<file path="src/rtl/uart_rx.sv">
// 8N1 UART receiver: two-flop synchronizer, falling-edge start detect and
// mid-bit sampling with CLKS_PER_BIT system clocks per serial bit.
module uart_rx #(
  parameter int CLKS_PER_BIT = 16
) (
  input  logic       clk_sis,
  input  logic       rst,
  input  logic       rx2,
  output logic [7:0] data_out,
  output logic       data_valid,
  output logic       frame_err,
  output logic       busy
);

  localparam int CNT_W = $clog2(CLKS_PER_BIT);
  localparam logic [CNT_W-1:0] HALF_LAST = CNT_W'(CLKS_PER_BIT / 2 - 1);
  localparam logic [CNT_W-1:0] BIT_LAST  = CNT_W'(CLKS_PER_BIT - 1);
  localparam logic [CNT_W-1:0] CNT_ONE   = CNT_W'(1);

  typedef enum logic [1:0] {
    IDLE,
    START,
    DATA,
    STOP
  } state_t;

  state_t state, state_n;

  logic             rx_s1, rx_s, rx_prev;
  logic [CNT_W-1:0] cnt, cnt_n;
  logic [2:0]       bit_idx, bit_idx_n;
  logic [7:0]       shreg, shreg_n;
  logic [7:0]       data_out_n;
  logic             data_valid_n, frame_err_n;

  // rx2 is asynchronous; rx_prev gives the edge detector a one-cycle history
  always_ff @(posedge clk_sis or posedge rst) begin
    if (rst) begin
      rx_s1   <= 1'b1;
      rx_s    <= 1'b1;
      rx_prev <= 1'b1;
    end else begin
      rx_s1   <= rx2;
      rx_s    <= rx_s1;
      rx_prev <= rx_s;
    end
  end

  always_ff @(posedge clk_sis or posedge rst) begin
    if (rst) begin
      state      <= IDLE;
      cnt        <= '0;
      bit_idx    <= '0;
      shreg      <= '0;
      data_out   <= '0;
      data_valid <= 1'b0;
      frame_err  <= 1'b0;
    end else begin
      state      <= state_n;
      cnt        <= cnt_n;
      bit_idx    <= bit_idx_n;
      shreg      <= shreg_n;
      data_out   <= data_out_n;
      data_valid <= data_valid_n;
      frame_err  <= frame_err_n;
    end
  end

  // Only a high-to-low transition starts a frame, so a stuck-low line cannot retrigger
  always_comb begin
    state_n      = state;
    cnt_n        = cnt;
    bit_idx_n    = bit_idx;
    shreg_n      = shreg;
    data_out_n   = data_out;
    data_valid_n = 1'b0;
    frame_err_n  = 1'b0;

    case (state)
      IDLE: begin
        if (!rx_s && rx_prev) begin
          state_n = START;
          cnt_n   = '0;
        end
      end

      START: begin
        if (cnt == HALF_LAST) begin
          cnt_n = '0;
          if (!rx_s) begin
            state_n   = DATA;
            bit_idx_n = '0;
          end else begin
            state_n = IDLE;
          end
        end else begin
          cnt_n = cnt + CNT_ONE;
        end
      end

      DATA: begin
        if (cnt == BIT_LAST) begin
          cnt_n            = '0;
          shreg_n[bit_idx] = rx_s;
          bit_idx_n        = bit_idx + 3'd1;
          if (bit_idx == 3'd7) begin
            state_n = STOP;
          end
        end else begin
          cnt_n = cnt + CNT_ONE;
        end
      end

      STOP: begin
        if (cnt == BIT_LAST) begin
          cnt_n   = '0;
          state_n = IDLE;
          if (rx_s) begin
            data_out_n   = shreg;
            data_valid_n = 1'b1;
          end else begin
            frame_err_n = 1'b1;
          end
        end else begin
          cnt_n = cnt + CNT_ONE;
        end
      end

      default: begin
        state_n = IDLE;
        cnt_n   = '0;
      end
    endcase
  end

  assign busy = (state != IDLE);

endmodule

</file>
<file path="config.mk">
export PLATFORM = asap7
export DESIGN_NAME = uart_rx
export DESIGN_NICKNAME = d
export VERILOG_FILES = /design/src/rtl/uart_rx.sv
export SDC_FILE = /design/constraint.sdc
export NUM_CORES = 1
export LEC_CHECK = 0
export BUFFER_PORTS_ARGS = -buffer_cell BUFx4_ASAP7_75t_R
export CORE_MARGIN = 1.5
export CORE_UTILIZATION = 59
export CORNER = TC
export DETAILED_ROUTE_END_ITERATION = 12
export GPL_ROUTABILITY_DRIVEN = 0
export PLACE_DENSITY = 0.81
export REMOVE_ABC_BUFFERS = 1
export SETUP_SLACK_MARGIN = 10.0
export SLEW_MARGIN = 30
export SYNTH_ARGS = -nofsm -noshare
export SYNTH_HDL_FRONTEND = slang
export SYNTH_SLANG_ARGS = --single-unit
</file>
<file path="constraint.sdc">
# times in ps, capacitances in fF
create_clock -name clk_sis -period 290 [get_ports clk_sis]
set_input_delay 58 -clock clk_sis [delete_from_list [all_inputs] [get_ports clk_sis]]
set_output_delay 58 -clock clk_sis [all_outputs]
set_load 1 [all_outputs]
</file>
Yosys cells after proc, flatten, opt, wreduce, memory -nomap -nowiden
Cells that the tools add are included.

Output and inout bits: 11. Register bits after elaboration: 30. Input bits: 3. Word-level logic and storage cells: 61.

Order comparisons: 2. Multiplexer cells: 24. Reductions and logical operators: 11. Equality and inequality tests: 12. Add/sub/neg operators: 2.

Operators by type and width (number): $mux 2 (6); $mux 4 (3); $ne 2x2->1 const B (6); $pmux 4 s3 (1); $mux 3 (3); $bwmux 8 (1); $pmux 2 s4 (1); $mux 1 (7); $pmux 3 s2 (1); $reduce_and 5->1 (1); $add 4x1->4 const B (1); $eq 2x2->1 const B (2); $eq 4x3->1 const B (1); $eq 4x4->1 const B (1); $lt 3x4->1 const B (1); $reduce_and 4->1 (1); $reduce_bool 2->1 (2); $add 3x1->3 const B (1); $demux 1 s3 (1); $eq 3x3->1 const B (1); $ge 3x1->1 const B (1); $reduce_and 3->1 (1); $eq 2x1->1 const B (1); $logic_and 1x1->1 (2); 4 further kinds (4).

Depth between registers and ports, before layout
Gate-level depths: netlist (run 1).

Depth after elaboration: 5. Gate-level depth with buffers: 5.

Least setup slack after synthesis (run 1)
No wires, ideal clock.

Path kind: reg-to-reg. From: register cnt[3]. To: register data_out[1]. Data arrival time: 241.5 ps. Path slack: 24.3 ps. Period minus slack after synthesis: 265.7 ps. Cell stages (with the launch flop): 6. Path through: DFFASRHQNx1 OR4x1 OR4x1 BUFx6f AND2x4 AOI21x1.

Cells in the longest elaborated chain, start to end: 2.

Ends and longest elaborated chain: start: declaration (RTL line 30) `logic [CNT_W-1:0] cnt, cnt_n;`; start signal: assignment (RTL line 60) `cnt <= cnt_n;`; $eq 4x4->1 (RTL line 115) `if (cnt == BIT_LAST) begin`; $reduce_and 3->1 (no source line); end signal: assignment (RTL line 63) `data_out <= data_out_n;`; end: declaration (RTL line 9) `output logic [7:0] data_out,`.

Every way passes these cells. A chain may end at the register's enable or synchronous reset.

Worst setup path after layout (run 1)
From: register cnt[3]. To: register data_out[5].

The elaborated chain is that of the path after synthesis.

==> metrics, run 1 <==
HPWL after DPL 269 µm; drt total wl 345 µm; Synth Area per Inst 0.147 µm²; vias per cell 5.95; Post-Layout Cell Count 248; Setup crit start kind flop; cell count after placement 236; Clock Latency Late Sink 50 ps; Initial Utilization 60.9%; M2 wire length 124 µm; WL M4 25 µm; data required time at the worst endpoint 322 ps; die span in x 9.09 µm; WL/cell 1.39 µm; synth unique cells 28; CTS H-tree lvls 2; via count 1476; Final Setup Violations 0; area grow syn2layout 24.1%; leakage power figure 0.0190 µW; status finished, final reports clean; worst-margin pin slew 136 ps; CORE AREA 35.9 µm²; NumNets Final 206; Slew Viols, Final 0; Flop pwr share 32.5%; pin count of the biggest net entering global routing 17; share of layout cells above drive strength 1 29.9%; GRT Resource Usage Total 5.89%; final setup margin 23.6 ps; CTS tree built; post-route design area 27.2 µm²; Switch Pwr 179 µW; Die Ht 9.09 µm; clock power share 17.7%; DP Area 25.9 µm²; Clock Skew 4.48 ps; ANT cells 0; critical path peak fanout 13; leading cell types in the layout, fill and taps excluded 30 x DFFASRHQNx1, 30 x TIEHIx1, 26 x INVx1; combinational power share 49.8%; crit path cell chain OR4x1 > OR4x2 > AND2x2 > AOI21x1; Hold Path Class primary input to flop; Core Rows 22; fin crit period 266 ps; clock sink count 30; Root Buffer BUFx2; CP Capture Type flop; part of the cycle the worst path needs 91.9%; Sw Share 36.8%; Fmax 3750 MHz; mapped cell area 21.9 µm²; Pwr per Cell Area 17900 nW/µm²; Worst EP arrival 299 ps; GR Overflow Total 0; I/O Pins 14; Fin Setup TNS 0 ps; Ys Warns 1; first-pass GRT wire length 608 µm; TritonRoute pass-1 iters 3; Longest Clk Path Bufs 2; Port Buffers 13; synthesized flop and latch total 30; Int Power 308 µW; Slew headroom 57.4%; Routed M3 length 183 µm; Clk pin slew, worst setup/hold paths 28 ps; vias in the first global route 1445; Seq/Total Area, Yosys 52.0%; max-cap viol count 0; ANT nets after route 0; maximum VDD drop 5.69 mV; total DRC errors in the routed layout 0; Post-Syn Instances 149; DIE AREA 82.6 µm²; Worst path slowest cell OR4x2; post-place setup slack 7.25 ps; CTS Buf Count 5; WS Path Type flop to flop; RSZ-0062 raised after global routing false; Critical Path Max Stage Delay 77 ps; Final Hold Fails 0; DRT iter0 DRCs 13
-- synthesized netlist by cell type --
library cell / number / area share (%)
AND2x2: 5 / 2.0
AND2x4: 1 / 0.67
AND3x1: 3 / 1.2
AND4x1: 4 / 1.9
AND5x1: 1 / 0.53
AO21x1: 4 / 1.6
AO32x1: 2 / 1.1
AOI211x1: 1 / 0.80
AOI21x1: 8 / 4.3
BUFx2: 5 / 1.7
BUFx6f: 1 / 0.67
DFFASRHQNx1: 30 / 52
INVx1: 26 / 5.2
INVx2: 1 / 0.27
INVx3: 1 / 0.33
NAND2x1: 5 / 2.0
NOR2x1: 7 / 2.8
NOR3x1: 1 / 0.73
OA211x2: 2 / 1.1
OA21x2: 13 / 6.1
OA22x2: 1 / 0.67
OAI21x1: 4 / 2.1
OR2x2: 2 / 0.80
OR3x1: 9 / 3.6
OR4x1: 6 / 2.8
OR5x1: 3 / 1.6
TIEHIx1: 1 / 0.20
XOR2x2: 2 / 1.5
-- area by class of cell --
cell class | instances | area, µm²
clock buffers | 8 | 0.816
fillers | 182 | 8.76
inverters | 28 | 1.27
multi-input cells | 84 | 8.70
flip-flops and latches | 30 | 11.4
well taps | 44 | 1.28
tie cells | 30 | 1.31
repair buffers | 24 | 2.41
-- per-layer routing --
layer  track usage (%)  share of wire (%)  vias up
M2                11.8                 36      803
M1                   -                  -      577
M4                1.70                7.2       14
M3                12.3                 53       82
M7                   0                  0        -
M6                   0                  0        0
M5                2.88                3.2        0
-- power by group through the flow --
stage	clock network (µW)	logic, µW	registers, µW
2_1_floorplan	0	158	175
3_3_place_gp	0	211	172
3_5_place_dp	0	216	173
4_1_cts	87.1	233	163
5_1_grt	91.3	254	161
6_report	86.3	243	158
-- path summary, 6_finish.rpt --
path / start / end / slack [ps] / cells after the start
worst max-delay path: cnt[3] / data_out[5] / 24 / 4
worst min-delay path: rx2 / rx_s1 / 14 / 1
worst max register to register: cnt[3] / data_out[5] / 24 / 4
worst min register to register: rx_s1 / rx_s / 47 / 1
max in group asynchronous: rst / data_out[6] / 168 / 3
min in group asynchronous: rst / bit_idx[1] / 43 / 2
-- registers in the layout (all words and copies together) (netlist names) --
name        flops
rx_prev         1
shreg           8
rx_s            1
frame_err       1
data_valid      1
cnt             4
bit_idx         3
rx_s1           1
data_out        8
state           2
-- cell families (layout without fill, tap and decap cells) --
logic type / after synthesis / in the layout / synth area share, %
compound gates: 35 / 35 / 17.7
xor+xnor: 2 / 2 / 1.47
buf+inv: 34 / 60 / 8.13
flops: 30 / 30 / 52.0
other cells: 1 / 30 / 0.200
simple gates: 47 / 47 / 20.6
-- worst max-delay path: cells and delay by family (launching register included) --
kind | cells | cell delay, ps
AND/OR/NAND/NOR | 3 | 169
AO/OA/AOI/OAI | 1 | 12
flip-flops | 1 | 65
-- per-stage QoR --
stage                     hold WS [ps]  util, %  total power (µW)
after global placement            46.8     72.2               383
after CTS                         12.7     75.2               483
after floorplan                   46.6        -               332
after global routing              8.05     75.6               506
final                             13.7     75.6               487
after detailed placement          48.3     72.2               389
-- timing repair --
item	4_1_cts	5_1_grt
hold endpoints to repair	0	0
resized for setup	1	0
endpoints found under the setup margin	4	1
setup buffers	3	1
hold buffers	0	0
Note: power is estimated with default switching activity, not from simulation.
==> inputs of run 2 (changes only) <==
--- a/config.mk
+++ b/config.mk
@@ -7,11 +7,12 @@
 export LEC_CHECK = 0
 export BUFFER_PORTS_ARGS = -buffer_cell BUFx4_ASAP7_75t_R
 export CORE_MARGIN = 1.5
-export CORE_UTILIZATION = 59
+export CORE_UTILIZATION = 61
 export CORNER = TC
+export CTS_BUF_LIST = BUFx4_ASAP7_75t_R
 export DETAILED_ROUTE_END_ITERATION = 12
 export GPL_ROUTABILITY_DRIVEN = 0
-export PLACE_DENSITY = 0.81
+export PLACE_DENSITY = 0.83
 export REMOVE_ABC_BUFFERS = 1
 export SETUP_SLACK_MARGIN = 10.0
 export SLEW_MARGIN = 30
==> metrics, run 2 (synthesized netlist as in run 1, its figures left out) <==
status finished, final reports clean; Worst Hold Depth 1 (unchanged); HPWL after DPL 271 µm (+0.52%); Hold Path Class primary input to flop; Slew headroom 66.6% (+9.2 points); Layout fillers 161 (-12%); Initial Utilization 65.0% (+4.1 points); Post-Layout Cell Count 245 (-1.2%); Critical Path Max Stage Delay 69 ps (-8 ps); Fin Setup TNS 0 ps (unchanged); CTS Buf Count 5 (unchanged); reg2reg start cnt[3]; Final Hold Fails 0 (unchanged); Min-Delay Startpoint rx2; WL/cell 1.45 µm (+4.5%); Slew Viols, Final 0 (unchanged); part of the cycle the worst path needs 93.1% (+1.2 points); die span in x 8.99 µm (-1.1%); Final Setup Violations 0 (unchanged); CTS tree built; pin count of the biggest net entering global routing 20 (+3); critical path peak fanout 7 (-6); DRT iter0 DRCs 42 (+29); FF+latch area 11.4 µm² (unchanged); leading cell types in the layout, fill and taps excluded 30 x DFFASRHQNx1, 30 x TIEHIx1, 26 x INVx1; Longest Clk Path Bufs 2 (unchanged); ANT nets after route 0 (unchanged); clock sink count 30 (unchanged); Setup crit start kind flop; CP delay by family, top flip-flops; GR Overflow Total 0 (unchanged); Clock Skew 2.73 ps (-1.75 ps); share of layout cells above drive strength 1 29.1% (-0.84 points); reg2reg end data_out[4]; Worst EP arrival 212 ps (-87 ps); leakage power figure 0.0186 µW (-2.1%); Top Registers data_out (8), shreg (8), cnt (4); total DRC errors in the routed layout 0 (unchanged); maximum VDD drop 4.93 mV (-13%); Core Rows 21 (-4.5%); max-cap viol count 0 (unchanged); Multi-input gate area 8.69 µm² (-0.17%); Pwr per Cell Area 17600 nW/µm² (-1.8%); Root Buffer BUFx4; worst reg-to-reg path cell count 5 (+1); first-pass GRT wire length 633 µm (+4.1%); CP Capture Type primary output; worst-margin pin slew 107 ps (-29.4 ps); hold buffer count at cts 0 (unchanged); data required time at the worst endpoint 232 ps (-90 ps); Worst path slowest cell DFFASRHQNx1; vias in the first global route 1401 (-3.0%); Clk pin slew, worst setup/hold paths 19 ps (-9 ps); ANT cells 0 (unchanged); via count 1483 (+0.47%); vias per cell 6.05 (+1.7%); Die Ht 8.99 µm (-1.1%); DIE AREA 80.8 µm² (-2.2%); Hold EP rx_s1; crit path cell chain BUFx3 > NAND2x1 > BUFx4; post-CTS sizing 0 (-1); GRT Resource Usage Total 6.22% (+0.33 points); WS Path Type flop to primary output; CTS H-tree lvls 2 (unchanged); CORE AREA 33.7 µm² (-6.2%); fin crit period 270 ps (+3.52 ps); NumNets Final 205 (-0.49%); TritonRoute pass-1 iters 3 (unchanged); area grow syn2layout 22.4%; Fmax 3710 MHz (-1.3%); R2R Setup Slk 32 ps (+9 ps); RSZ-0062 raised after global routing false; Clock Latency Late Sink 53 ps (+4 ps); drt total wl 356 µm (+3.2%); Port Buffers 13 (unchanged); I/O Pins 14 (unchanged); Post CTS Setup Buffer Count 1 (-2); cell count after placement 236 (unchanged); WP buf/inv 2 (+2)
[run 2: cell count changes in the layout (fill, tap and decap cells not counted)]
cell    before  now
BUFx3        9   10
OR4x1        5    6
BUFx4       13   19
INVx2        1    3
OR4x2        1    0
BUFx6f       2    0
BUFx10       1    0
BUFx2        6    0
BUFx8        1    0
[run 2: how the worst max path moves through the flow]
stage | start | endpoint | slack [ps] | cells past startpoint
5_1_grt | state[0] | busy | 14 | 3
4_1_cts | state[0] | busy | 21 | 3
3_3_place_gp | cnt[3] | data_out[4] | 38 | 5
2_1_floorplan | cnt[3] | data_out[0] | 4 | 4
6_report | state[0] | busy | 20 | 3
3_5_place_dp | cnt[3] | data_out[4] | 31 | 5
[run 2: report_power, final]
part / internal (µW) / leakage (µW) / total, µW / switching, µW
registers: 134 / 0.00467 / 160 / 25.3
logic: 120 / 0.0131 / 233 / 113
clock network: 38.8 / 0.000819 / 79.2 / 40.4
[run 2: metal layers]
layer	vias up	wire length (µm)	GRT usage, %
M6	0	0	0
M3	95	190	12.8
M4	10	37	2.19
M1	575	-	-
M2	803	119	12.9
M5	0	8	2.43
M7	-	0	0
[run 2: area by class of cell]
cell class / count / share of cell area (%)
flip-flops and latches: 30 / 42.4
multi-input cells: 84 / 32.4
tie cells: 30 / 4.90
repair buffers: 23 / 8.22
clock inverters: 2 / 0.435
inverters: 28 / 4.73
well taps: 42 / 4.57
clock buffers: 6 / 2.29
[run 2: through the flow]
| stage | area [µm²] | worst slack [ps] | hold slack (ps) | power [µW] | utilization, % |
|---|---|---|---|---|---|
| 2_1_floorplan | 22.6 | 3.79 | 46.6 | 332 | - |
| 3_3_place_gp | 26.0 | 37.9 | 47.1 | 386 | 77.1 |
| 3_5_place_dp | 26.0 | 30.8 | 48.8 | 391 | 77.1 |
| 4_1_cts | 26.8 | 20.8 | 10.8 | 473 | 79.6 |
| 5_1_grt | 26.8 | 13.5 | 8.91 | 492 | 79.6 |
| 6_report | 26.8 | 20.1 | 11.4 | 472 | 79.6 |
==> inputs of run 3 (changes only) <==
--- a/config.mk
+++ b/config.mk
@@ -13,7 +13,6 @@
 export DETAILED_ROUTE_END_ITERATION = 12
 export GPL_ROUTABILITY_DRIVEN = 0
 export PLACE_DENSITY = 0.83
-export REMOVE_ABC_BUFFERS = 1
 export SETUP_SLACK_MARGIN = 10.0
 export SLEW_MARGIN = 30
 export SYNTH_ARGS = -nofsm -noshare
==> metrics, run 3 (synthesized netlist as in run 1, its figures left out) <==
status finished, final reports clean; vias in the first global route 1364 (-2.6%); Clock Latency Late Sink 54 ps (about the same); clock sink count 30 (unchanged); Final Hold Fails 0 (unchanged); RSZ-0062 raised after global routing false; GRT Resource Usage Total 6.08% (-0.14 points); Slew headroom 65.1% (-1.5 points); CTS Buf Count 5 (unchanged); DIE AREA 80.8 µm² (unchanged); CP delay by family, top simple AND/OR/NAND/NOR gates; crit path cell chain OR4x1 > BUFx3 > OR5x1 > OR3x1 > OA21x2; worst-margin pin slew 112 ps (+4.89 ps); Final Setup Violations 0 (unchanged); leading cell types in the layout, fill and taps excluded 30 x DFFASRHQNx1, 30 x TIEHIx1, 26 x INVx1; ANT cells 0 (unchanged); first-pass GRT wire length 618 µm (-2.4%); critical path peak fanout 6 (-1); max-cap viol count 0 (unchanged); fin crit period 269 ps (-0.717 ps); WP buf/inv 1 (-1); pin count of the biggest net entering global routing 20 (unchanged); Hold Path Class primary input to flop; Clk pin slew, worst setup/hold paths 20 ps (about the same); post-route design area 27.1 µm² (+1.3%); Top Registers data_out (8), shreg (8), cnt (4); NumNets Final 209 (+2.0%); Worst EP arrival 318 ps (+107 ps); maximum VDD drop 7.03 mV (+43%); Core Rows 21 (unchanged); vias per cell 6.18 (+2.1%); I/O Pins 14 (unchanged); WL/cell 1.48 µm (+1.7%); Critical Path Max Stage Delay 75 ps (+6 ps); WS Path Type flop to flop; CP Capture Type flop; Worst path slowest cell DFFASRHQNx1; GR Overflow Total 0 (unchanged); ANT nets after route 0 (unchanged); via count 1539 (+3.8%); drt total wl 368 µm (+3.4%); CORE AREA 33.7 µm² (unchanged); share of layout cells above drive strength 1 30.9% (+1.9 points); TritonRoute pass-1 iters 3 (unchanged); CTS tree built; Fin Setup TNS 0 ps (unchanged); DP Area 25.8 µm² (-0.67%); hold buffer count at cts 0 (unchanged); CTS H-tree lvls 2 (unchanged); Slew Viols, Final 0 (unchanged); Root Buffer BUFx4; die span in x 8.99 µm (unchanged); Fmax 3710 MHz (+0.27%); Setup crit start kind flop; leakage power figure 0.0190 µW (+2.4%); data required time at the worst endpoint 339 ps (+107 ps); Pwr per Cell Area 17800 nW/µm² (+1.1%); Longest Clk Path Bufs 2 (unchanged); HPWL after DPL 274 µm (+1.1%); Port Buffers 13 (unchanged); Die Ht 8.99 µm (unchanged); final core occ 80.6% (+1.0 points); part of the cycle the worst path needs 92.8% (-0.25 points); Clock Skew 3.32 ps (+0.589 ps); total DRC errors in the routed layout 0 (unchanged); area grow syn2layout 24.0%; DRT iter0 DRCs 18 (-57%); Initial Utilization 65.0% (unchanged)
run 3: changes by cell type in the layout (fill, tap and decap cells not counted), sizes merged:
cell and delta:
INV +1, BUF +3
run 3: path summary, 6_finish.rpt:
kind                            slack (ps)         end  cells past startpoint  startpoint
worst min register to register          49        rx_s                      1       rx_s1
worst max-delay path                    21    shreg[7]                      5      cnt[1]
worst min-delay path                    10       rx_s1                      1         rx2
worst max register to register          21    shreg[7]                      5      cnt[1]
min in group asynchronous               34  bit_idx[0]                      2         rst
max in group asynchronous              173      cnt[1]                      3         rst
run 3: where the power goes:
part | total (µW) | leakage, µW | internal, µW | switching, µW
registers | 164 | 0.00467 | 134 | 29.3
clock network | 77.6 | 0.000801 | 34.4 | 43.2
logic | 243 | 0.0135 | 130 | 112
total | 484 | 0.0190 | 299 | 185
run 3: what timing repair did:
action	CTS	global route
endpoints found under the hold margin	0	0
setup buffers	3	4
endpoints found under the setup margin	1	9
cloned	0	0
resized for setup	0	1
run 3: routing by layer:
layer	routed length [µm]	global-route usage, %
M2	132	13.6
M5	6	1.95
M4	44	2.03
M7	0	0
M6	0	0
M3	185	12.1
run 3: area by class of cell:
cell class,count,area (µm²)
Tap cell,42,1.22
Clock inverter,3,0.204
Fill cell,150,6.53
Tie cell,30,1.31
Timing Repair Buffer,27,2.55
Multi-Input combinational cell,84,8.70
Clock buffer,5,0.510
Inverter,28,1.27
Sequential cell,30,11.4
run 3: per-stage QoR:
| stage | setup slack (ps) | cells | hold slack, ps | total power (µW) |
|---|---|---|---|---|
| final | 20.8 | 249 | 10.2 | 484 |
| after global routing | 15.4 | 249 | 7.99 | 501 |
| after CTS | 11.5 | 245 | 9.63 | 471 |
| after detailed placement | 8.93 | 234 | 49.4 | 385 |
| after global placement | 16.0 | 234 | 47.6 | 382 |
| after floorplan | 24.3 | 178 | 46.6 | 340 |
